**src/rtl/dmem_bridge_if.sv**
```systemverilog
// Data-RAM request/acknowledge bus between the MEM-stage bridge and the RAM.
//   ram_req   : request, held high until ram_ack
//   ram_we    : 1 = write, 0 = read
//   ram_addr  : word address
//   ram_wdata : write data
//   ram_ack   : single-cycle completion pulse from the RAM
//   ram_rdata : read data, valid together with ram_ack
// master = bridge side, slave = RAM side.
interface dmem_bridge_if;
  logic        ram_req;
  logic        ram_we;
  logic [29:0] ram_addr;
  logic [31:0] ram_wdata;
  logic        ram_ack;
  logic [31:0] ram_rdata;

  modport master (
    output ram_req, ram_we, ram_addr, ram_wdata,
    input  ram_ack, ram_rdata
  );

  modport slave (
    input  ram_req, ram_we, ram_addr, ram_wdata,
    output ram_ack, ram_rdata
  );
endinterface

```
**src/rtl/dmem_bridge.sv**
```systemverilog
// MEM-stage data-memory bridge. Turns the pipeline's load/store request into a
// req/ack transaction on a variable-latency data RAM and returns the load data.
// The MEM stage is stalled until the access completes. Misaligned word
// accesses and RAM timeouts are flagged with sticky error bits.
//   clk, rst_n   : clock, asynchronous active-low reset
//   mem_ren      : load request
//   mem_wen      : store request (wins if both are set)
//   mem_addr     : byte address
//   mem_dout     : store data
//   mem_din      : load data, valid while in DONE
//   mem_stall    : hold IF..MEM this cycle
//   ram          : RAM request/acknowledge bus (master side)
//   align_err    : sticky, misaligned access seen
//   timeout_err  : sticky, RAM timeout seen
module dmem_bridge #(
  parameter int unsigned TIMEOUT = 255,
  parameter int unsigned CNT_W   = 8
) (
  input  logic                clk,
  input  logic                rst_n,
  input  logic                mem_ren,
  input  logic                mem_wen,
  input  logic [31:0]         mem_addr,
  input  logic [31:0]         mem_dout,
  output logic [31:0]         mem_din,
  output logic                mem_stall,
  dmem_bridge_if.master       ram,
  output logic                align_err,
  output logic                timeout_err
);

  typedef enum logic [1:0] {
    IDLE = 2'd0,
    BUSY = 2'd1,
    DONE = 2'd2
  } state_t;

  state_t           state;
  logic [CNT_W-1:0] cnt;
  logic             acc;

  assign acc = mem_ren | mem_wen;

  // Gated by rst_n so the pipeline is released while reset is held, even if
  // a request is still presented.
  always_comb begin
    mem_stall = 1'b0;
    if (rst_n) begin
      mem_stall = ((state == IDLE) && acc) || (state == BUSY);
    end
  end

  always_ff @(posedge clk or negedge rst_n) begin
    if (!rst_n) begin
      state         <= IDLE;
      cnt           <= '0;
      ram.ram_req   <= 1'b0;
      ram.ram_we    <= 1'b0;
      ram.ram_addr  <= '0;
      ram.ram_wdata <= '0;
      mem_din       <= '0;
      align_err     <= 1'b0;
      timeout_err   <= 1'b0;
    end else begin
      case (state)
        IDLE: begin
          if (acc) begin
            if (mem_addr[1:0] == 2'b00) begin
              ram.ram_req   <= 1'b1;
              ram.ram_we    <= mem_wen;
              ram.ram_addr  <= mem_addr[31:2];
              ram.ram_wdata <= mem_dout;
              cnt           <= '0;
              state         <= BUSY;
            end else begin
              align_err <= 1'b1;
              mem_din   <= '0;
              state     <= DONE;
            end
          end
        end
        BUSY: begin
          // An ack arriving in the final allowed cycle still completes normally.
          if (ram.ram_ack) begin
            ram.ram_req <= 1'b0;
            mem_din     <= ram.ram_we ? '0 : ram.ram_rdata;
            state       <= DONE;
          end else if (cnt == CNT_W'(TIMEOUT - 1)) begin
            ram.ram_req <= 1'b0;
            timeout_err <= 1'b1;
            mem_din     <= '1;
            state       <= DONE;
          end else begin
            cnt <= cnt + 1'b1;
          end
        end
        DONE: begin
          state <= IDLE;
        end
        default: begin
          state <= IDLE;
        end
      endcase
    end
  end

endmodule
```
**src/flat_wrapper.sv**
```systemverilog
// flat-port wrapper written by rule: the top's interface ports become plain ports
module dmem_bridge_flat 
#(
  parameter int unsigned TIMEOUT = 255,
  parameter int unsigned CNT_W   = 8
)
  (clk, rst_n, mem_ren, mem_wen, mem_addr, mem_dout, mem_din, mem_stall, align_err, timeout_err, ram_ram_req, ram_ram_we, ram_ram_addr, ram_ram_wdata, ram_ram_ack, ram_ram_rdata);
  dmem_bridge_if ram_i ();
  input  logic clk;
  input  logic rst_n;
  input  logic mem_ren;
  input  logic mem_wen;
  input  logic [31:0] mem_addr;
  input  logic [31:0] mem_dout;
  output logic [31:0] mem_din;
  output logic mem_stall;
  output logic align_err;
  output logic timeout_err;
  output wire logic [$bits(ram_i.ram_req)-1:0] ram_ram_req;
  output wire logic [$bits(ram_i.ram_we)-1:0] ram_ram_we;
  output wire logic [$bits(ram_i.ram_addr)-1:0] ram_ram_addr;
  output wire logic [$bits(ram_i.ram_wdata)-1:0] ram_ram_wdata;
  input wire logic [$bits(ram_i.ram_ack)-1:0] ram_ram_ack;
  input wire logic [$bits(ram_i.ram_rdata)-1:0] ram_ram_rdata;
  assign ram_ram_req = ram_i.ram_req;
  assign ram_ram_we = ram_i.ram_we;
  assign ram_ram_addr = ram_i.ram_addr;
  assign ram_ram_wdata = ram_i.ram_wdata;
  assign ram_i.ram_ack = ram_ram_ack;
  assign ram_i.ram_rdata = ram_ram_rdata;
  dmem_bridge #(.TIMEOUT(TIMEOUT), .CNT_W(CNT_W)) u_core (.clk(clk), .rst_n(rst_n), .mem_ren(mem_ren), .mem_wen(mem_wen), .mem_addr(mem_addr), .mem_dout(mem_dout), .mem_din(mem_din), .mem_stall(mem_stall), .ram(ram_i), .align_err(align_err), .timeout_err(timeout_err));
endmodule
```
**config.mk**
```make
export PLATFORM = ihp-sg13g2
export DESIGN_NAME = dmem_bridge_flat
export DESIGN_NICKNAME = d
export VERILOG_FILES = /design/src/rtl/dmem_bridge_if.sv /design/src/rtl/dmem_bridge.sv /design/src/flat_wrapper.sv
export SDC_FILE = /design/constraint.sdc
export NUM_CORES = 1
export LEC_CHECK = 0
export BUFFER_PORTS_ARGS = -buffer_cell sg13g2_buf_2
export CAP_MARGIN = 30
export CORE_ASPECT_RATIO = 1.75
export CORE_MARGIN = 20
export CORE_UTILIZATION = 50
export DETAILED_ROUTE_END_ITERATION = 8
export PLACE_DENSITY = 0.88
export SYNTH_ARGS = -nofsm -noshare
export SYNTH_HDL_FRONTEND = slang
export SYNTH_SLANG_ARGS = --single-unit
export TNS_END_PERCENT = 100
```
**constraint.sdc**
```tcl
create_clock -name clk -period 1.8 [get_ports clk]
set_clock_uncertainty 0.05 [all_clocks]
set_input_delay 0.09 -clock clk [delete_from_list [all_inputs] [get_ports clk]]
set_output_delay 0.09 -clock clk [all_outputs]
set_load 0.01 [all_outputs]
```
**ihp-sg13g2_excerpts/config.mk**
```make
# Excerpt of ihp-sg13g2/config.mk
# The design's config.mk overrides what is set with ?=.
export DONT_USE_CELLS += \
sg13g2_lgcp_1 \
sg13g2_sighold \
sg13g2_slgcp_1 \
sg13g2_dfrbp_2
export IO_PLACER_V ?= Metal2
export IO_PLACER_H ?= Metal3
export MIN_ROUTING_LAYER    ?= Metal2
export MAX_ROUTING_LAYER    ?= Metal5
```
**ihp-sg13g2_excerpts/tech.lef**
```lef
# Excerpt of ihp-sg13g2/lef/sg13g2_tech.lef
LAYER Metal2
  TYPE ROUTING ;
  DIRECTION VERTICAL ;
  PITCH 0.48 ;
  WIDTH 0.20 ;
END Metal2
LAYER Metal3
  TYPE ROUTING ;
  DIRECTION HORIZONTAL ;
  PITCH 0.42 ;
  WIDTH 0.20 ;
END Metal3
LAYER Metal4
  TYPE ROUTING ;
  DIRECTION VERTICAL ;
  PITCH 0.48 ;
  WIDTH 0.20 ;
END Metal4
LAYER Metal5
  TYPE ROUTING ;
  DIRECTION HORIZONTAL ;
  PITCH 0.42 ;
  WIDTH 0.20 ;
END Metal5
# Excerpt of ihp-sg13g2/lef/sg13g2_stdcell.lef
SITE CoreSite
  CLASS CORE ;
  SIZE 0.48 BY 3.78 ;
END CoreSite
```
**ihp-sg13g2_excerpts/setRC.tcl**
```tcl
# Excerpt of ihp-sg13g2/setRC.tcl
# kohm/um and pF/um, for estimates until the routed wires are extracted.
set_layer_rc -layer Metal2 -resistance 2.53519E-03 -capacitance 1.69121E-04
set_layer_rc -layer Metal3 -resistance 1.54329E-03 -capacitance 1.82832E-04
set_layer_rc -layer Metal4 -resistance 6.31424E-04 -capacitance 1.66454E-04
set_layer_rc -layer Metal5 -resistance 6.84051E-04 -capacitance 8.57431E-05
set_wire_rc -signal -resistance 2.07259E-03 -capacitance 1.73072E-04
set_wire_rc -clock -resistance 2.48603E-03 -capacitance 1.44812E-04
```
**ihp-sg13g2_excerpts/cells.lib**
```liberty
/* Excerpt of the cell library that the flow read, with its values unchanged. Cells: for some kinds
   of gate, the type with the most total area after synthesis of run 1. Some cells of the worst
   setup path after layout of run 1 are included. Some of that path's arcs have their delay table,
   with only the index points near the path's slews and loads. Where several tables fit an arc's
   edges, the slowest sets its delay; tables that set no delay on this path are left out. The other
   tables are samples, cut to their first index points. Other cells, attributes and tables are
   omitted. */
/* ihp-sg13g2/lib/sg13g2_stdcell_typ_1p20V_25C.lib */
library (sg13g2_stdcell_typ_1p20V_25C) {
  delay_model : table_lookup;
  capacitive_load_unit (1,pf);
  leakage_power_unit : "1pW";
  time_unit : "1ns";
  voltage_unit : "1V";
  input_threshold_pct_fall : 50;
  input_threshold_pct_rise : 50;
  nom_temperature : 25;
  nom_voltage : 1.2;
  output_threshold_pct_fall : 50;
  output_threshold_pct_rise : 50;
  slew_lower_threshold_pct_fall : 20;
  slew_lower_threshold_pct_rise : 20;
  slew_upper_threshold_pct_fall : 80;
  slew_upper_threshold_pct_rise : 80;
  operating_conditions (sg13g2_stdcell_typ_1p20V_25C) {
    process : 1;
    temperature : 25;
    voltage : 1.2;
  }
  power_lut_template (POWER_7x7ds1) {
    variable_1 : input_transition_time;
    variable_2 : total_output_net_capacitance;
  }
  lu_table_template (TIMING_DELAY_7x7ds1) {
    variable_1 : input_net_transition;
    variable_2 : total_output_net_capacitance;
  }
  power_lut_template (passive_POWER_7x1ds1) {
    variable_1 : input_transition_time;
  }
  cell (sg13g2_a21oi_2) {
    area : 14.5152;
    pin (Y) {
      direction : "output";
      function : "!((A1*A2)+B1)";
      timing () {
        related_pin : "A2";
        timing_sense : negative_unate;
        timing_type : combinational;
        cell_rise (TIMING_DELAY_7x7ds1) {
          index_1 ("0.0966, 0.174, 0.3294");
          index_2 ("0.001, 0.0468");
          values ( \
            "0.0785486, 0.218856", \
            "0.0945351, 0.246691", \
            "0.115043, 0.29586" \
          );
        }
      }
    }
    pin (A1) {
      direction : "input";
      capacitance : 0.00581304;
    }
    pin (A2) {
      direction : "input";
      capacitance : 0.00608028;
    }
    pin (B1) {
      direction : "input";
      capacitance : 0.00564011;
    }
  }
  cell (sg13g2_buf_1) {
    area : 7.2576;
    pin (X) {
      direction : "output";
      function : "A";
      timing () {
        related_pin : "A";
        timing_sense : positive_unate;
        timing_type : combinational;
        cell_rise (TIMING_DELAY_7x7ds1) {
          index_1 ("0.0966, 0.174, 0.3294");
          index_2 ("0.039, 0.0648");
          values ( \
            "0.192875, 0.26469", \
            "0.214343, 0.286279", \
            "0.246186, 0.317797" \
          );
        }
      }
    }
    pin (A) {
      direction : "input";
      capacitance : 0.00226339;
    }
  }
  cell (sg13g2_dfrbpq_1) {
    area : 48.9888;
    cell_leakage_power : 510.516;
    pin (Q) {
      direction : "output";
      function : "IQ";
      timing () {
        related_pin : "CLK";
        timing_sense : non_unate;
        timing_type : rising_edge;
        cell_rise (TIMING_DELAY_7x7ds1) {
          index_1 ("0.0186, 0.0966, 0.174");
          index_2 ("0.0234, 0.039, 0.0648");
          values ( \
            "0.221556, 0.264872, 0.336742", \
            "0.259702, 0.303134, 0.374646", \
            "0.28525, 0.328671, 0.400172" \
          );
        }
      }
    }
    pin (CLK) {
      direction : "input";
      capacitance : 0.00276968;
      internal_power () {
        rise_power (passive_POWER_7x1ds1) {
          index_1 ("0.0186, 0.0966, 0.174");
          values ( \
            "0.0110468, 0.0106605, 0.0106869" \
          );
        }
      }
    }
    pin (D) {
      direction : "input";
      capacitance : 0.00141962;
    }
    pin (RESET_B) {
      direction : "input";
      capacitance : 0.00508666;
    }
    ff (IQ,IQN) {
      clear : "RESET_B'";
      clocked_on : "CLK";
      next_state : "D";
    }
  }
  cell (sg13g2_inv_1) {
    area : 5.4432;
    cell_leakage_power : 63.0032;
    pin (Y) {
      direction : "output";
      function : "!(A)";
    }
    pin (A) {
      direction : "input";
      capacitance : 0.00286745;
    }
  }
  cell (sg13g2_mux2_1) {
    area : 18.144;
    cell_leakage_power : 246.339;
    pin (X) {
      direction : "output";
      function : "(!S*A0)+(S*A1)";
      timing () {
        related_pin : "S";
        timing_sense : negative_unate;
        timing_type : combinational;
        when : "(A0 * !A1)";
        cell_fall (TIMING_DELAY_7x7ds1) {
          index_1 ("0.174, 0.3294");
          index_2 ("0.001, 0.0234, 0.039");
          values ( \
            "0.193266, 0.259153, 0.295551", \
            "0.223782, 0.289763, 0.326061" \
          );
        }
      }
      internal_power () {
        related_pin : "S";
        rise_power (POWER_7x7ds1) {
          index_1 ("0.0186, 0.0966, 0.174");
          index_2 ("0.001, 0.0234");
          values ( \
            "0.00907677, 0.00945737", \
            "0.00898543, 0.00934673", \
            "0.00895423, 0.00924473" \
          );
        }
      }
    }
    pin (A0) {
      direction : "input";
      capacitance : 0.00278055;
    }
    pin (A1) {
      direction : "input";
      capacitance : 0.00288461;
    }
    pin (S) {
      direction : "input";
      capacitance : 0.00505031;
    }
  }
  cell (sg13g2_nor2b_1) {
    area : 9.072;
    cell_leakage_power : 130.258;
    pin (Y) {
      direction : "output";
      function : "!(A+!B_N)";
    }
    pin (A) {
      direction : "input";
      capacitance : 0.00292348;
    }
    pin (B_N) {
      direction : "input";
      capacitance : 0.00226593;
    }
  }
  cell (sg13g2_o21ai_1) {
    area : 9.072;
    cell_leakage_power : 126.64;
    pin (Y) {
      direction : "output";
      function : "!((A1+A2)*B1)";
    }
    pin (A1) {
      direction : "input";
      capacitance : 0.00337155;
    }
    pin (A2) {
      direction : "input";
      capacitance : 0.0033406;
    }
    pin (B1) {
      direction : "input";
      capacitance : 0.00320963;
    }
  }
  cell (sg13g2_or4_1) {
    area : 14.5152;
    pin (X) {
      direction : "output";
      function : "(A+B+C+D)";
      timing () {
        related_pin : "D";
        timing_sense : positive_unate;
        timing_type : combinational;
        cell_fall (TIMING_DELAY_7x7ds1) {
          index_1 ("0.0966, 0.174");
          index_2 ("0.039, 0.0648, 0.108");
          values ( \
            "0.295168, 0.357419, 0.455544", \
            "0.319844, 0.382225, 0.48088" \
          );
        }
      }
    }
    pin (A) {
      direction : "input";
      capacitance : 0.00258785;
    }
    pin (B) {
      direction : "input";
      capacitance : 0.00249715;
    }
    pin (C) {
      direction : "input";
      capacitance : 0.00246439;
    }
    pin (D) {
      direction : "input";
      capacitance : 0.00238229;
    }
  }
}
```
---- Use of the excerpt's cells after synthesis of run 1 ----
cells by type
  cell type                      number  area of all instances (um2)
  dfrbpq_1                       108     5290.8
  mux2_1                         94      1705.5
  o21ai_1                        37      335.7
  nor2b_1                        33      299.4
  inv_1                          45      244.9
  buf_1                          13      94.3
  or4_1                          2       29.0
  a21oi_2                        1       14.5
  types not in the excerpt (19)  64      691.1
  all cells                      397     8705.3

---- Cell delays on the worst setup path of the routed design of run 1 ----
With extracted wires. A load is pins plus wire; the timer also models wire resistance, so a delay can differ from the table's value at that load.
launch
  path type ............................... reg-to-reg
  clock arrival at the launching flip-flop .. 0.2969 ns
arc by arc
  cell type  pins      edge in and out  wire delay to the input (ns)  input slew (ns)  fanout  load capacitance (pF)  cell delay (ns)  arrival at the output (ns)
  dfrbpq_1   CLK -> Q  rise -> rise     0.0000                        0.0300           6       0.0259                 0.2339           0.5309
  nand3_1    A -> Y    rise -> fall     0.0002                        0.1109           3       0.0175                 0.1837           0.7148
  or4_1      D -> X    fall -> fall     0.0002                        0.1713           8       0.0424                 0.3269           1.0419
  a21oi_2    A2 -> Y   fall -> rise     0.0005                        0.1577           8       0.0428                 0.2272           1.2695
  buf_1      A -> X    rise -> rise     0.0005                        0.2180           8       0.0490                 0.2508           1.5208
  mux2_1     S -> X    rise -> fall     0.0004                        0.2045           1       0.0092                 0.2235           1.7447
end of the path
  arrival time ............................ 1.7448 ns
  required time ........................... 1.9228 ns
  setup slack ............................. 0.1780 ns

==> results of run 1 <==
[registers in the layout, summed over array words and instances, names as in the netlist]
signal                cells
u_core.ram.ram_wdata     32
u_core.ram.ram_req        1
u_core.state              2
u_core.ram.ram_addr      30
u_core.mem_din           32
u_core.timeout_err        1
u_core.align_err          1
u_core.cnt                8
u_core.ram.ram_we         1
[worst paths after layout]
kind                                                        end  cells after the start                            from  slack [ns]
setup / recovery                 u_core.mem_din[26]$_DFFE_PN0P_                      5       u_core.cnt[3]$_DFFE_PN0P_        0.18
hold / removal                    u_core.mem_din[8]$_DFFE_PN0P_                      4                ram_ram_rdata[8]        0.02
setup reg to reg                 u_core.mem_din[26]$_DFFE_PN0P_                      5       u_core.cnt[3]$_DFFE_PN0P_        0.18
hold reg to reg                  u_core.timeout_err$_DFFE_PN0P_                      1  u_core.timeout_err$_DFFE_PN0P_        0.23
max in group asynchronous  u_core.ram.ram_wdata[30]$_DFFE_PN0P_                      3                           rst_n        1.17
min in group asynchronous         u_core.mem_din[8]$_DFFE_PN0P_                      2                           rst_n        0.11
[synthesized netlist by cell type]
cell type	n
sg13g2_nor2b_1	33
sg13g2_nand2_1	7
sg13g2_a21o_1	1
sg13g2_buf_4	1
sg13g2_nand4_1	4
sg13g2_buf_2	7
sg13g2_nor4_2	2
sg13g2_buf_1	13
sg13g2_nor3_1	1
sg13g2_and3_1	3
sg13g2_a221oi_1	3
sg13g2_buf_8	3
sg13g2_o21ai_1	37
sg13g2_a21oi_1	3
sg13g2_nor4_1	1
sg13g2_nor2_1	5
sg13g2_dfrbpq_1	108
sg13g2_a21oi_2	1
sg13g2_mux2_1	94
sg13g2_nand2b_1	1
sg13g2_or2_1	3
sg13g2_nand3_1	10
sg13g2_and2_1	2
sg13g2_nand3b_1	3
sg13g2_a22oi_1	4
sg13g2_or4_1	2
sg13g2_inv_1	45
[cell type report]
type | instances | area [um2] | area share, %
repair buffers | 318 | 3250 | 26.1
flip-flops and latches | 108 | 5290 | 42.4
inverters | 45 | 245 | 1.96
clock inverters | 4 | 21.8 | 0.174
multi-input cells | 220 | 2930 | 23.4
clock buffers | 17 | 749 | 6.00
[logic make-up after synthesis]
group	share of synthesized area, %
AND/OR/NAND/NOR	8.55
AO/OA/AOI/OAI	5.48
buffers and inverters	5.61
multiplexers	19.6
flip-flops	60.8
[layer usage]
| layer | wire (um) | track usage (%) | vias to the layer above | part of all wire [%] |
|---|---|---|---|---|
| Metal1 | - | - | 2063 | - |
| Metal2 | 13800 | 31.5 | 2117 | 57 |
| Metal3 | 9570 | 14.7 | 159 | 39 |
| Metal4 | 870 | 0.189 | 0 | 3.6 |
| Metal5 | 0 | 0 | - | 0 |
[critical path: stages (launching register included)]
cell             delay (ns)
sg13g2_dfrbpq_1        0.23
sg13g2_nand3_1         0.18
sg13g2_or4_1           0.33
sg13g2_a21oi_2         0.23
sg13g2_buf_1           0.25
sg13g2_mux2_1          0.22
[report_power, final]
part	total [mW]	internal (mW)	switching [mW]
combinational	1.88	1.01	0.872
clock	2.02	1.34	0.683
sequential	4.67	4.31	0.355
[stage by stage]
step           instances  total power [mW]  util [%]  setup slack (ns)
2_1_floorplan        397              5.42         -             0.553
3_3_place_gp         627              6.28      63.1             0.309
3_5_place_dp         627              6.37      63.1             0.192
4_1_cts              712              8.49      73.9             0.177
5_1_grt              712              8.86      73.9            0.0869
6_report             712              8.57      73.9             0.178
==> flow_summary.html, run 1 <==
<table>
<tr><th>Metric</th><th>Value</th></tr>
<tr><th colspan="2">GRT</th></tr>
<tr><td>First-pass GRT wire length</td><td>35200 um</td></tr>
<tr><td>Global routing usage summed across all routing layers</td><td>11.0%</td></tr>
<tr><td>Congestion Overflow GR</td><td>0</td></tr>
<tr><td>Pin count of the biggest net entering global routing</td><td>17</td></tr>
<tr><td>Number of global-route vias before repair</td><td>4387</td></tr>
<tr><td>Initial antenna violation count</td><td>0</td></tr>
<tr><th colspan="2">Cells and area</th></tr>
<tr><td>Count of fill cells added during filler insertion</td><td>646</td></tr>
<tr><td>Area delta synth-&gt;final</td><td>43.4%</td></tr>
<tr><td>Number of antenna cells inserted</td><td>0</td></tr>
<tr><td>Leading cell type in the layout, fill and taps excluded</td><td>sg13g2_buf_2</td></tr>
<tr><td>Ratio of cells with drive above 1 in the final layout</td><td>slightly above 30%</td></tr>
<tr><td>Post-Layout Inst Area</td><td>about 12000 um2</td></tr>
<tr><td>Final Net Count</td><td>811</td></tr>
<tr><td>Most frequent cells in the layout</td><td>201 x sg13g2_buf_2, 108 x sg13g2_dfrbpq_1, 94 x sg13g2_mux2_1</td></tr>
<tr><th colspan="2">Detailed routing</th></tr>
<tr><td>Wirelength, routed</td><td>24200 um</td></tr>
<tr><td>WL per Instance</td><td>34.1 um</td></tr>
<tr><td>Number of optimization iterations in the first detailed-route pass</td><td>4</td></tr>
<tr><td>Routed via count</td><td>~4300</td></tr>
<tr><td>Routed vias/inst</td><td>~6.1</td></tr>
<tr><td>Number of DRC markers in iteration 0</td><td>295</td></tr>
<tr><td>Remaining antenna violation count</td><td>0</td></tr>
<tr><td>Drc violations</td><td>0</td></tr>
<tr><th colspan="2">Timing</th></tr>
<tr><td>Maximum clock frequency</td><td>between 600 and 700 MHz</td></tr>
<tr><td>Relative max-transition margin</td><td>between 80 and 90%</td></tr>
<tr><td>Total negative setup slack</td><td>0 ns</td></tr>
<tr><td>Hold WS</td><td>around 0.021 ns</td></tr>
<tr><td>Period utilization</td><td>between 90% and 100%</td></tr>
<tr><td>Worst Tran Pin Value</td><td>0.305 ns</td></tr>
<tr><td>Period minus WS final</td><td>1.62 ns</td></tr>
<tr><td>Number of pins exceeding their max-slew limit in the final report</td><td>0</td></tr>
<tr><td>Unrepaired setup endpoints after global routing</td><td>no</td></tr>
<tr><td>Final count of hold timing violations</td><td>0</td></tr>
<tr><td>Max-fanout violation count</td><td>1</td></tr>
<tr><td>Setup-violating endpoint count in the final report</td><td>0</td></tr>
<tr><th colspan="2">Synth</th></tr>
<tr><td>Number of cells produced by synthesis</td><td>397</td></tr>
<tr><td>Synth Warn #</td><td>1</td></tr>
<tr><td>Fraction of post-synthesis cell area in the top cell type by area</td><td>about three fifths</td></tr>
<tr><td>Cell type with the largest total area after synthesis</td><td>sg13g2_dfrbpq_1</td></tr>
<tr><td>Count of state elements after synthesis</td><td>approximately 110</td></tr>
<tr><td>Count of unique library cells instantiated by Yosys</td><td>27</td></tr>
<tr><td>Synth Net Count</td><td>498</td></tr>
<tr><td>Top cells by area, synth</td><td>sg13g2_dfrbpq_1 61%, sg13g2_mux2_1 20%, sg13g2_o21ai_1 3.9%</td></tr>
<tr><td>Average size of a mapped cell</td><td>21.9 um2</td></tr>
<tr><td>Part of the Yosys area used for sequential elements</td><td>60.8%</td></tr>
<tr><td>Total standard cell area after synthesis</td><td>between 8000 and 9000 um2</td></tr>
<tr><th colspan="2">CTS</th></tr>
<tr><td>TritonCTS clock tree</td><td>built</td></tr>
<tr><td>Clock slew at the register clock pins of the worst setup and hold paths</td><td>0.03 ns</td></tr>
<tr><td>Total number of H-tree levels</td><td>4</td></tr>
<tr><td>Total clock buffers created by CTS</td><td>17</td></tr>
<tr><td>Max clock buf depth</td><td>2</td></tr>
<tr><td>CTS sink cnt</td><td>108</td></tr>
<tr><td>Clock Latency Late Sink</td><td>0.30 ns</td></tr>
<tr><td>Post-cts resize count</td><td>0</td></tr>
<tr><td>Root buffer selected by CTS</td><td>sg13g2_buf_8</td></tr>
<tr><td>Hold-fix buffers, CTS</td><td>64</td></tr>
<tr><td>Post CTS Setup Buffer Count</td><td>0</td></tr>
<tr><th colspan="2">Floorplan</th></tr>
<tr><td>Die Ht</td><td>roughly 210 um</td></tr>
<tr><td>Core Box Area</td><td>between 15000 and 20000 um2</td></tr>
<tr><td>Well-Tap Cells</td><td>0</td></tr>
<tr><td>Top-level I/O count</td><td>200</td></tr>
<tr><td>Total die area</td><td>30000 um2</td></tr>
<tr><td>Initial core utilization</td><td>51.5%</td></tr>
<tr><td>Die Width</td><td>roughly 140 um</td></tr>
<tr><td>Count of standard-cell rows</td><td>45</td></tr>
<tr><th colspan="2">Flow run</th></tr>
<tr><td>Max-cap violations</td><td>0</td></tr>
<tr><th colspan="2">Outcome</th></tr>
<tr><td>Violations in the final reports</td><td>max-fanout violations</td></tr>
<tr><td>Outcome</td><td>finished with violations</td></tr>
<tr><th colspan="2">Critical path</th></tr>
<tr><td>Category of the critical setup timing path</td><td>reg2reg</td></tr>
<tr><td>Critical path endpoint category</td><td>flip-flop</td></tr>
<tr><td>Worst-path maximum fanout</td><td>8</td></tr>
<tr><td>Arrival time worst endpoint</td><td>around 1.7 ns</td></tr>
<tr><td>Worst Path Required</td><td>1.92 ns</td></tr>
<tr><td>Type of origin of the critical path</td><td>flip-flop</td></tr>
<tr><th colspan="2">Placed design</th></tr>
<tr><td>Final RePlAce weighted congestion</td><td>0.593</td></tr>
<tr><td>Port Buf Inserts</td><td>about 200</td></tr>
<tr><td>Post-Place Cell Area</td><td>10700 um2</td></tr>
<tr><td>DPL Wire Length</td><td>17100 um</td></tr>
<tr><th colspan="2">Pwr</th></tr>
<tr><td>Static Leak</td><td>399 nW</td></tr>
<tr><td>Power Density</td><td>686 nW/um2</td></tr>
<tr><td>Max IR drop VDD</td><td>between 5 and 6 mV</td></tr>
<tr><th colspan="2">Worst hold path</th></tr>
<tr><td>Path type of the worst min-delay path</td><td>in2reg</td></tr>
</table>
Note: power is estimated with default switching activity, not from simulation.
==> inputs of run 2 (changes only) <==
--- a/constraint.sdc
+++ b/constraint.sdc
@@ -3,3 +3,3 @@
 set_input_delay 0.09 -clock clk [delete_from_list [all_inputs] [get_ports clk]]
 set_output_delay 0.09 -clock clk [all_outputs]
-set_load 0.01 [all_outputs]
+set_load 0.02 [all_outputs]
==> run 2 against run 1 <==
Compared with the run above:
- the flow still finishes with violations (max-fanout violations)
- count of clock-buffer cells in the layout is the same
- sequential cell count is the same
- global-route usage shrank 0.34 points
- largest power group unchanged
==> flow_summary.html, run 2 (same netlist as run 1, synthesis figures left out) <==
<table>
<tr><th>Metric</th><th>Value</th></tr>
<tr><th colspan="2">Timing</th></tr>
<tr><td>Number of pins exceeding their max-slew limit in the final report</td><td>0 (unchanged)</td></tr>
<tr><td>Relative max-transition margin</td><td>85.1% (-2.7 points)</td></tr>
<tr><td>Setup-violating endpoint count in the final report</td><td>0 (unchanged)</td></tr>
<tr><td>Unrepaired setup endpoints after global routing</td><td>no</td></tr>
<tr><td>Total negative setup slack</td><td>0 ns (unchanged)</td></tr>
<tr><td>Final count of hold timing violations</td><td>0 (unchanged)</td></tr>
<tr><td>Hold WS</td><td>0.0236 ns (+0.00250 ns)</td></tr>
<tr><td>Max-fanout violation count</td><td>1 (unchanged)</td></tr>
<tr><td>Worst Tran Pin Value</td><td>0.374 ns (+0.0685 ns)</td></tr>
<tr><td>Period minus WS final</td><td>1.60 ns (-0.0266 ns)</td></tr>
<tr><td>Maximum clock frequency</td><td>627 MHz (+1.7%)</td></tr>
<tr><td>Period utilization</td><td>88.6% (-1.5 points)</td></tr>
<tr><th colspan="2">Cells and area</th></tr>
<tr><td>Number of antenna cells inserted</td><td>0 (unchanged)</td></tr>
<tr><td>Post-Layout Inst Area</td><td>12500 um2 (+0.17%)</td></tr>
<tr><td>Ratio of cells with drive above 1 in the final layout</td><td>32.0% (+0.98 points)</td></tr>
<tr><td>Non-filler cells, final</td><td>712 (unchanged)</td></tr>
<tr><td>Flip-flop and latch area</td><td>5290 um2 (unchanged)</td></tr>
<tr><td>Count of fill cells added during filler insertion</td><td>628 (-2.8%)</td></tr>
<tr><td>Largest registers</td><td>u_core.mem_din (32), u_core.ram.ram_wdata (32), u_core.ram.ram_addr (30)</td></tr>
<tr><td>Leading cell type in the layout, fill and taps excluded</td><td>sg13g2_buf_2</td></tr>
<tr><td>Most frequent cells in the layout</td><td>208 x sg13g2_buf_2, 108 x sg13g2_dfrbpq_1, 94 x sg13g2_mux2_1</td></tr>
<tr><td>Multi-input logic area</td><td>2930 um2 (unchanged)</td></tr>
<tr><td>Final Net Count</td><td>811 (unchanged)</td></tr>
<tr><td>Area delta synth-&gt;final</td><td>43.7%</td></tr>
<tr><th colspan="2">Detailed routing</th></tr>
<tr><td>WL per Instance</td><td>33.0 um (-3.1%)</td></tr>
<tr><td>Drc violations</td><td>0 (unchanged)</td></tr>
<tr><td>Wirelength, routed</td><td>23500 um (-3.1%)</td></tr>
<tr><td>Number of optimization iterations in the first detailed-route pass</td><td>4 (unchanged)</td></tr>
<tr><td>Wire length on Metal2</td><td>13200 um (-4.2%)</td></tr>
<tr><td>Routed vias/inst</td><td>5.88 (-3.6%)</td></tr>
<tr><td>Remaining antenna violation count</td><td>0 (unchanged)</td></tr>
<tr><td>Metal3 wire len</td><td>9130 um (-4.7%)</td></tr>
<tr><td>Routed wl Metal4</td><td>1160 um (+33%)</td></tr>
<tr><td>Routed via count</td><td>4184 (-3.6%)</td></tr>
<tr><td>Number of DRC markers in iteration 0</td><td>293 (-0.68%)</td></tr>
<tr><th colspan="2">Pwr</th></tr>
<tr><td>Max IR drop VDD</td><td>11.0 mV (+110%)</td></tr>
<tr><td>Int Power</td><td>6.67 mW (+0.17%)</td></tr>
<tr><td>Total design power</td><td>8.81 mW (+2.8%)</td></tr>
<tr><td>Static Leak</td><td>403 nW (+0.88%)</td></tr>
<tr><td>Power Density</td><td>704 nW/um2 (+2.7%)</td></tr>
<tr><td>Switching power</td><td>2.14 mW (+12%)</td></tr>
<tr><td>Relative contribution of combinational cells to total power</td><td>24.2% (+2.3 points)</td></tr>
<tr><td>Switching Fraction</td><td>24.3% (+2.0 points)</td></tr>
<tr><td>Part of the total power dissipated in sequential elements</td><td>53.0% (-1.5 points)</td></tr>
<tr><td>Part of the total power dissipated in the clock network</td><td>22.8% (-0.8 points)</td></tr>
<tr><th colspan="2">Floorplan</th></tr>
<tr><td>Initial core utilization</td><td>51.5% (unchanged)</td></tr>
<tr><td>Die Ht</td><td>215 um (unchanged)</td></tr>
<tr><td>Core Box Area</td><td>16900 um2 (unchanged)</td></tr>
<tr><td>Top-level I/O count</td><td>200 (unchanged)</td></tr>
<tr><td>Count of standard-cell rows</td><td>45 (unchanged)</td></tr>
<tr><td>Well-Tap Cells</td><td>0 (unchanged)</td></tr>
<tr><td>Die Width</td><td>140 um (unchanged)</td></tr>
<tr><td>Total die area</td><td>30000 um2 (unchanged)</td></tr>
<tr><th colspan="2">Placed design</th></tr>
<tr><td>Placed cells</td><td>626 (-0.16%)</td></tr>
<tr><td>Port Buf Inserts</td><td>199 (unchanged)</td></tr>
<tr><td>DPL Wire Length</td><td>16600 um (-2.8%)</td></tr>
<tr><td>Final RePlAce weighted congestion</td><td>0.592 (about the same)</td></tr>
<tr><td>Post-Place Cell Area</td><td>10700 um2 (about the same)</td></tr>
<tr><th colspan="2">Critical path</th></tr>
<tr><td>Crit Reg-Reg Startpoint</td><td>u_core.cnt[2]$_DFFE_PN0P_</td></tr>
<tr><td>Critical path endpoint category</td><td>flip-flop</td></tr>
<tr><td>Category of the critical setup timing path</td><td>reg2reg</td></tr>
<tr><td>Worst Path Required</td><td>1.93 ns (about the same)</td></tr>
<tr><td>Worst-path maximum fanout</td><td>8 (unchanged)</td></tr>
<tr><td>Register-to-register path setup slack</td><td>0.20 ns (+0.03 ns)</td></tr>
<tr><td>Worst path cell trace</td><td>nand3_1, or4_1, a21oi_2, buf_1, mux2_1</td></tr>
<tr><td>Type of origin of the critical path</td><td>flip-flop</td></tr>
<tr><td>Arrival time worst endpoint</td><td>1.72 ns (-0.02 ns)</td></tr>
<tr><td>FF-to-FF End</td><td>u_core.mem_din[17]$_DFFE_PN0P_</td></tr>
<tr><td>Worst setup startpoint</td><td>u_core.cnt[2]$_DFFE_PN0P_</td></tr>
<tr><td>R2R cell count</td><td>5 (unchanged)</td></tr>
<tr><td>CP peak stage delay</td><td>0.30 ns (-0.03 ns)</td></tr>
<tr><td>Crit-path slowest cell</td><td>sg13g2_or4_1</td></tr>
<tr><th colspan="2">GRT</th></tr>
<tr><td>Pin count of the biggest net entering global routing</td><td>17 (unchanged)</td></tr>
<tr><td>Global routing usage summed across all routing layers</td><td>10.7% (-0.34 points)</td></tr>
<tr><td>Number of global-route vias before repair</td><td>4275 (-2.6%)</td></tr>
<tr><td>Initial antenna violation count</td><td>0 (unchanged)</td></tr>
<tr><td>First-pass GRT wire length</td><td>34200 um (-2.8%)</td></tr>
<tr><td>Congestion Overflow GR</td><td>0 (unchanged)</td></tr>
<tr><th colspan="2">Outcome</th></tr>
<tr><td>Violations in the final reports</td><td>max-fanout violations</td></tr>
<tr><td>Outcome</td><td>finished with violations</td></tr>
<tr><th colspan="2">CTS</th></tr>
<tr><td>Post-cts resize count</td><td>0 (unchanged)</td></tr>
<tr><td>Total number of H-tree levels</td><td>4 (unchanged)</td></tr>
<tr><td>Max clock buf depth</td><td>2 (unchanged)</td></tr>
<tr><td>Clock Latency Late Sink</td><td>0.30 ns (about the same)</td></tr>
<tr><td>Total clock buffers created by CTS</td><td>17 (unchanged)</td></tr>
<tr><td>Root buffer selected by CTS</td><td>sg13g2_buf_8</td></tr>
<tr><td>CTS sink cnt</td><td>108 (unchanged)</td></tr>
<tr><td>Clock slew at the register clock pins of the worst setup and hold paths</td><td>0.03 ns (about the same)</td></tr>
<tr><td>TritonCTS clock tree</td><td>built</td></tr>
<tr><td>Hold-fix buffers, CTS</td><td>65 (+1.6%)</td></tr>
<tr><td>Post CTS Setup Buffer Count</td><td>0 (unchanged)</td></tr>
<tr><th colspan="2">Worst hold path</th></tr>
<tr><td>Hold depth</td><td>4 (unchanged)</td></tr>
<tr><td>Destination of the worst hold path</td><td>u_core.mem_din[9]$_DFFE_PN0P_</td></tr>
<tr><td>Launch point of the worst hold path</td><td>ram_ram_rdata[9]</td></tr>
<tr><td>Path type of the worst min-delay path</td><td>in2reg</td></tr>
<tr><th colspan="2">Flow run</th></tr>
<tr><td>Max-cap violations</td><td>0 (unchanged)</td></tr>
</table>
## run 2: worst max path at each step
stage / endpoint / slack [ns] / cells after the start
6_report: u_core.mem_din[17]$_DFFE_PN0P_ / 0.20 / 5
4_1_cts: u_core.mem_din[20]$_DFFE_PN0P_ / 0.22 / 5
3_5_place_dp: u_core.mem_din[20]$_DFFE_PN0P_ / 0.23 / 5
2_1_floorplan: u_core.mem_din[0]$_DFFE_PN0P_ / 0.55 / 6
5_1_grt: u_core.mem_din[17]$_DFFE_PN0P_ / 0.10 / 5
3_3_place_gp: u_core.mem_din[19]$_DFFE_PN0P_ / 0.31 / 5
## run 2: layout make-up
class | instances | share of cell area [%]
clock buffer | 17 | 5.99
sequential | 108 | 42.3
clock inverter | 4 | 0.174
multi-input combinational | 220 | 23.4
timing repair buffer | 318 | 26.2
inverter | 45 | 1.96
## run 2: critical path: cells and delay by family, from the launching register on
kind / cells / cell delay (ns)
flip-flops: 1 / 0.23
AO/OA/AOI/OAI: 1 / 0.24
buffers and inverters: 1 / 0.27
AND/OR/NAND/NOR: 2 / 0.46
multiplexers: 1 / 0.22
## run 2: stage by stage
| stage | util [%] | setup slack [ns] |
|---|---|---|
| 2_1_floorplan | - | 0.553 |
| 3_3_place_gp | 63.2 | 0.313 |
| 5_1_grt | 74.0 | 0.100 |
| 6_report | 74.0 | 0.205 |
| 4_1_cts | 74.0 | 0.219 |
| 3_5_place_dp | 63.2 | 0.226 |
## run 2: power by group through the flow
stage	sequential, mW	clock [mW]	combinational (mW)
floorplan	4.98	0	0.702
detailed placement	4.65	0	1.98
finish	4.67	2.01	2.13
global route	4.72	2.12	2.27
global placement	4.61	0	1.94
CTS	4.62	2.01	2.09
## run 2: per-layer routing
layer   global-route usage (%)  share of wire [%]  up-vias
Metal1                       -                  -     2061
Metal2                    30.4                 56     1973
Metal3                    14.1                 39      150
Metal4                   0.568                4.9        0
Metal5                       0                  0        -
==> inputs of run 3 (changes only) <==
CORE_UTILIZATION = 45   (was 50)
PLACE_DENSITY = 0.84   (was 0.88)
SKIP_LAST_GASP = 1   (was unset)
clock period = 1.4 ns   (was 1.8 ns; I/O delays follow)
==> run 3 against run 2 <==
Compared with the run above:
- the flow still finishes with violations (max-fanout violations)
- sequential power increased by 28%
- die area is 8.4% higher
- setup slack lost 0.14 ns
- clock power increased by 29%
- core utilization shrank 5.8 points
- non-clock buffer count is 11 higher
- largest cell class unchanged
- highest routed layer unchanged
==> flow_summary.html, run 3 (same netlist as run 1, synthesis figures left out) <==
<table>
<tr><th>Metric</th><th>Value</th></tr>
<tr><th colspan="2">Cells and area</th></tr>
<tr><td>Ratio of cells with drive above 1 in the final layout</td><td>32.0% (-0.072 points)</td></tr>
<tr><td>Non-filler cells, final</td><td>723 (+1.5%)</td></tr>
<tr><td>Leading cell type in the layout, fill and taps excluded</td><td>sg13g2_buf_2</td></tr>
<tr><td>Most frequent cells in the layout</td><td>208 x sg13g2_buf_2, 108 x sg13g2_dfrbpq_1, 94 x sg13g2_mux2_1</td></tr>
<tr><td>Post-Layout Inst Area</td><td>12700 um2 (+1.3%)</td></tr>
<tr><td>Count of fill cells added during filler insertion</td><td>780 (+24%)</td></tr>
<tr><td>Final Net Count</td><td>822 (+1.4%)</td></tr>
<tr><td>Largest registers</td><td>u_core.mem_din (32), u_core.ram.ram_wdata (32), u_core.ram.ram_addr (30)</td></tr>
<tr><td>Final Util</td><td>68.2% (-5.8 points)</td></tr>
<tr><td>Number of antenna cells inserted</td><td>0 (unchanged)</td></tr>
<tr><td>Area delta synth-&gt;final</td><td>45.6%</td></tr>
<tr><th colspan="2">Detailed routing</th></tr>
<tr><td>Remaining antenna violation count</td><td>0 (unchanged)</td></tr>
<tr><td>Drc violations</td><td>0 (unchanged)</td></tr>
<tr><td>Wirelength, routed</td><td>23000 um (-2.3%)</td></tr>
<tr><td>Routed vias/inst</td><td>5.77 (-1.8%)</td></tr>
<tr><td>Number of optimization iterations in the first detailed-route pass</td><td>4 (unchanged)</td></tr>
<tr><td>WL per Instance</td><td>31.8 um (-3.7%)</td></tr>
<tr><td>Number of DRC markers in iteration 0</td><td>206 (-30%)</td></tr>
<tr><td>Routed via count</td><td>4173 (-0.26%)</td></tr>
<tr><th colspan="2">Timing</th></tr>
<tr><td>Final count of hold timing violations</td><td>0 (unchanged)</td></tr>
<tr><td>Maximum clock frequency</td><td>748 MHz (+19%)</td></tr>
<tr><td>Max-fanout violation count</td><td>1 (unchanged)</td></tr>
<tr><td>Worst Tran Pin Value</td><td>0.359 ns (-0.0143 ns)</td></tr>
<tr><td>Setup slack of the critical path after layout</td><td>0.0631 ns (-0.141 ns)</td></tr>
<tr><td>Hold WS</td><td>0.0132 ns (-0.0104 ns)</td></tr>
<tr><td>Period minus WS final</td><td>1.34 ns (-0.259 ns)</td></tr>
<tr><td>Relative max-transition margin</td><td>85.7% (+0.57 points)</td></tr>
<tr><td>Total negative setup slack</td><td>0 ns (unchanged)</td></tr>
<tr><td>Setup-violating endpoint count in the final report</td><td>0 (unchanged)</td></tr>
<tr><td>Period utilization</td><td>95.5% (+6.9 points)</td></tr>
<tr><td>Unrepaired setup endpoints after global routing</td><td>no</td></tr>
<tr><td>Number of pins exceeding their max-slew limit in the final report</td><td>0 (unchanged)</td></tr>
<tr><th colspan="2">Pwr</th></tr>
<tr><td>Static Leak</td><td>499 nW (+24%)</td></tr>
<tr><td>Total design power</td><td>11.3 mW (+28%)</td></tr>
<tr><td>Power Density</td><td>890 nW/um2 (+26%)</td></tr>
<tr><td>Max IR drop VDD</td><td>15.9 mV (+44%)</td></tr>
<tr><th colspan="2">Critical path</th></tr>
<tr><td>Worst path cell trace</td><td>nand2_1, or4_1, a21oi_2, buf_8, buf_2, mux2_1</td></tr>
<tr><td>Arrival time worst endpoint</td><td>1.46 ns (-0.26 ns)</td></tr>
<tr><td>Critical path endpoint category</td><td>flip-flop</td></tr>
<tr><td>Worst-path maximum fanout</td><td>8 (unchanged)</td></tr>
<tr><td>Crit-path slowest cell</td><td>sg13g2_dfrbpq_1</td></tr>
<tr><td>Type of origin of the critical path</td><td>flip-flop</td></tr>
<tr><td>Worst Path Required</td><td>1.53 ns (-0.40 ns)</td></tr>
<tr><td>Total buffers and inverters traversed by the critical path</td><td>2 (+1)</td></tr>
<tr><td>CP peak stage delay</td><td>0.25 ns (-0.05 ns)</td></tr>
<tr><td>CP delay by family, top</td><td>simple AND/OR/NAND/NOR gates</td></tr>
<tr><td>Category of the critical setup timing path</td><td>reg2reg</td></tr>
<tr><th colspan="2">CTS</th></tr>
<tr><td>Total clock buffers created by CTS</td><td>17 (unchanged)</td></tr>
<tr><td>Total number of H-tree levels</td><td>4 (unchanged)</td></tr>
<tr><td>Root buffer selected by CTS</td><td>sg13g2_buf_8</td></tr>
<tr><td>TritonCTS clock tree</td><td>built</td></tr>
<tr><td>CTS sink cnt</td><td>108 (unchanged)</td></tr>
<tr><td>Clock slew at the register clock pins of the worst setup and hold paths</td><td>0.03 ns (about the same)</td></tr>
<tr><td>Clock Latency Late Sink</td><td>0.29 ns (about the same)</td></tr>
<tr><td>Max clock buf depth</td><td>2 (unchanged)</td></tr>
<tr><td>Post-cts resize count</td><td>0 (unchanged)</td></tr>
<tr><th colspan="2">Placed design</th></tr>
<tr><td>Placed cells</td><td>631 (+0.80%)</td></tr>
<tr><td>Worst slack at placement</td><td>0.0489 ns (-0.177 ns)</td></tr>
<tr><td>Post-Place Cell Area</td><td>10800 um2 (+0.71%)</td></tr>
<tr><td>DPL Wire Length</td><td>16700 um (+0.26%)</td></tr>
<tr><td>Final RePlAce weighted congestion</td><td>0.637 (+7.5%)</td></tr>
<tr><td>Port Buf Inserts</td><td>199 (unchanged)</td></tr>
<tr><th colspan="2">GRT</th></tr>
<tr><td>First-pass GRT wire length</td><td>33800 um (-0.93%)</td></tr>
<tr><td>Global routing usage summed across all routing layers</td><td>9.51% (-1.2 points)</td></tr>
<tr><td>Number of global-route vias before repair</td><td>4342 (+1.6%)</td></tr>
<tr><td>Congestion Overflow GR</td><td>0 (unchanged)</td></tr>
<tr><td>Initial antenna violation count</td><td>0 (unchanged)</td></tr>
<tr><td>Pin count of the biggest net entering global routing</td><td>17 (unchanged)</td></tr>
<tr><th colspan="2">Outcome</th></tr>
<tr><td>Outcome</td><td>finished with violations</td></tr>
<tr><td>Violations in the final reports</td><td>max-fanout violations</td></tr>
<tr><th colspan="2">Floorplan</th></tr>
<tr><td>Die Width</td><td>145 um (+3.9%)</td></tr>
<tr><td>Well-Tap Cells</td><td>0 (unchanged)</td></tr>
<tr><td>Die Ht</td><td>224 um (+4.4%)</td></tr>
<tr><td>Total die area</td><td>32500 um2 (+8.4%)</td></tr>
<tr><td>Core Box Area</td><td>18600 um2 (+10%)</td></tr>
<tr><td>Top-level I/O count</td><td>200 (unchanged)</td></tr>
<tr><td>Initial core utilization</td><td>46.8% (-4.7 points)</td></tr>
<tr><td>Count of standard-cell rows</td><td>47 (+4.4%)</td></tr>
<tr><th colspan="2">Flow run</th></tr>
<tr><td>Max-cap violations</td><td>0 (unchanged)</td></tr>
<tr><th colspan="2">Worst hold path</th></tr>
<tr><td>Path type of the worst min-delay path</td><td>in2reg</td></tr>
</table>
run 3: area by class of cell:
class / count / area, um2 / area share [%]
timing repair buffer: 329 / 3440 / 27.1
multi-input combinational: 220 / 2930 / 23.1
clock buffer: 17 / 749 / 5.91
clock inverter: 4 / 21.8 / 0.172
sequential: 108 / 5290 / 41.7
inverter: 45 / 245 / 1.93
run 3: routing by layer:
layer	vias to the layer above	global-route usage (%)	wire [um]
Metal5	-	0	0
Metal1	2088	-	-
Metal2	1979	25.4	12800
Metal3	106	13.8	9590
Metal4	0	0.141	616
run 3: repair_timing:
action / in CTS / in global routing
endpoints found under the hold margin: 67 / 2
hold buffers: 68 / 2
setup buffers: 0 / 1
endpoints found under the setup margin: 0 / 15
run 3: where the power goes:
group          internal (mW)  switching, mW  total (mW)
combinational           1.33           1.41        2.74
sequential              5.54          0.415        5.96
clock                   1.72          0.870        2.59
total                   8.59           2.69        11.3
run 3: worst paths after layout:
kind	from	end	slack, ns	depth (start not counted)
worst max-delay path	u_core.cnt[1]$_DFFE_PN0P_	u_core.mem_din[4]$_DFFE_PN0P_	0.06	6
worst min-delay path	ram_ram_rdata[27]	u_core.mem_din[27]$_DFFE_PN0P_	0.01	4
worst max register to register	u_core.cnt[1]$_DFFE_PN0P_	u_core.mem_din[4]$_DFFE_PN0P_	0.06	6
worst min register to register	u_core.timeout_err$_DFFE_PN0P_	u_core.timeout_err$_DFFE_PN0P_	0.24	1
max in group asynchronous	rst_n	u_core.ram.ram_addr[24]$_DFFE_PN0P_	0.44	5
min in group asynchronous	rst_n	u_core.mem_din[17]$_DFFE_PN0P_	0.34	2
run 3: worst register-to-register path: stages, from the launching register on:
cell,delay [ns]
sg13g2_dfrbpq_1,0.25
sg13g2_nand2_1,0.10
sg13g2_or4_1,0.22
sg13g2_a21oi_2,0.13
sg13g2_buf_8,0.13
sg13g2_buf_2,0.15
sg13g2_mux2_1,0.19
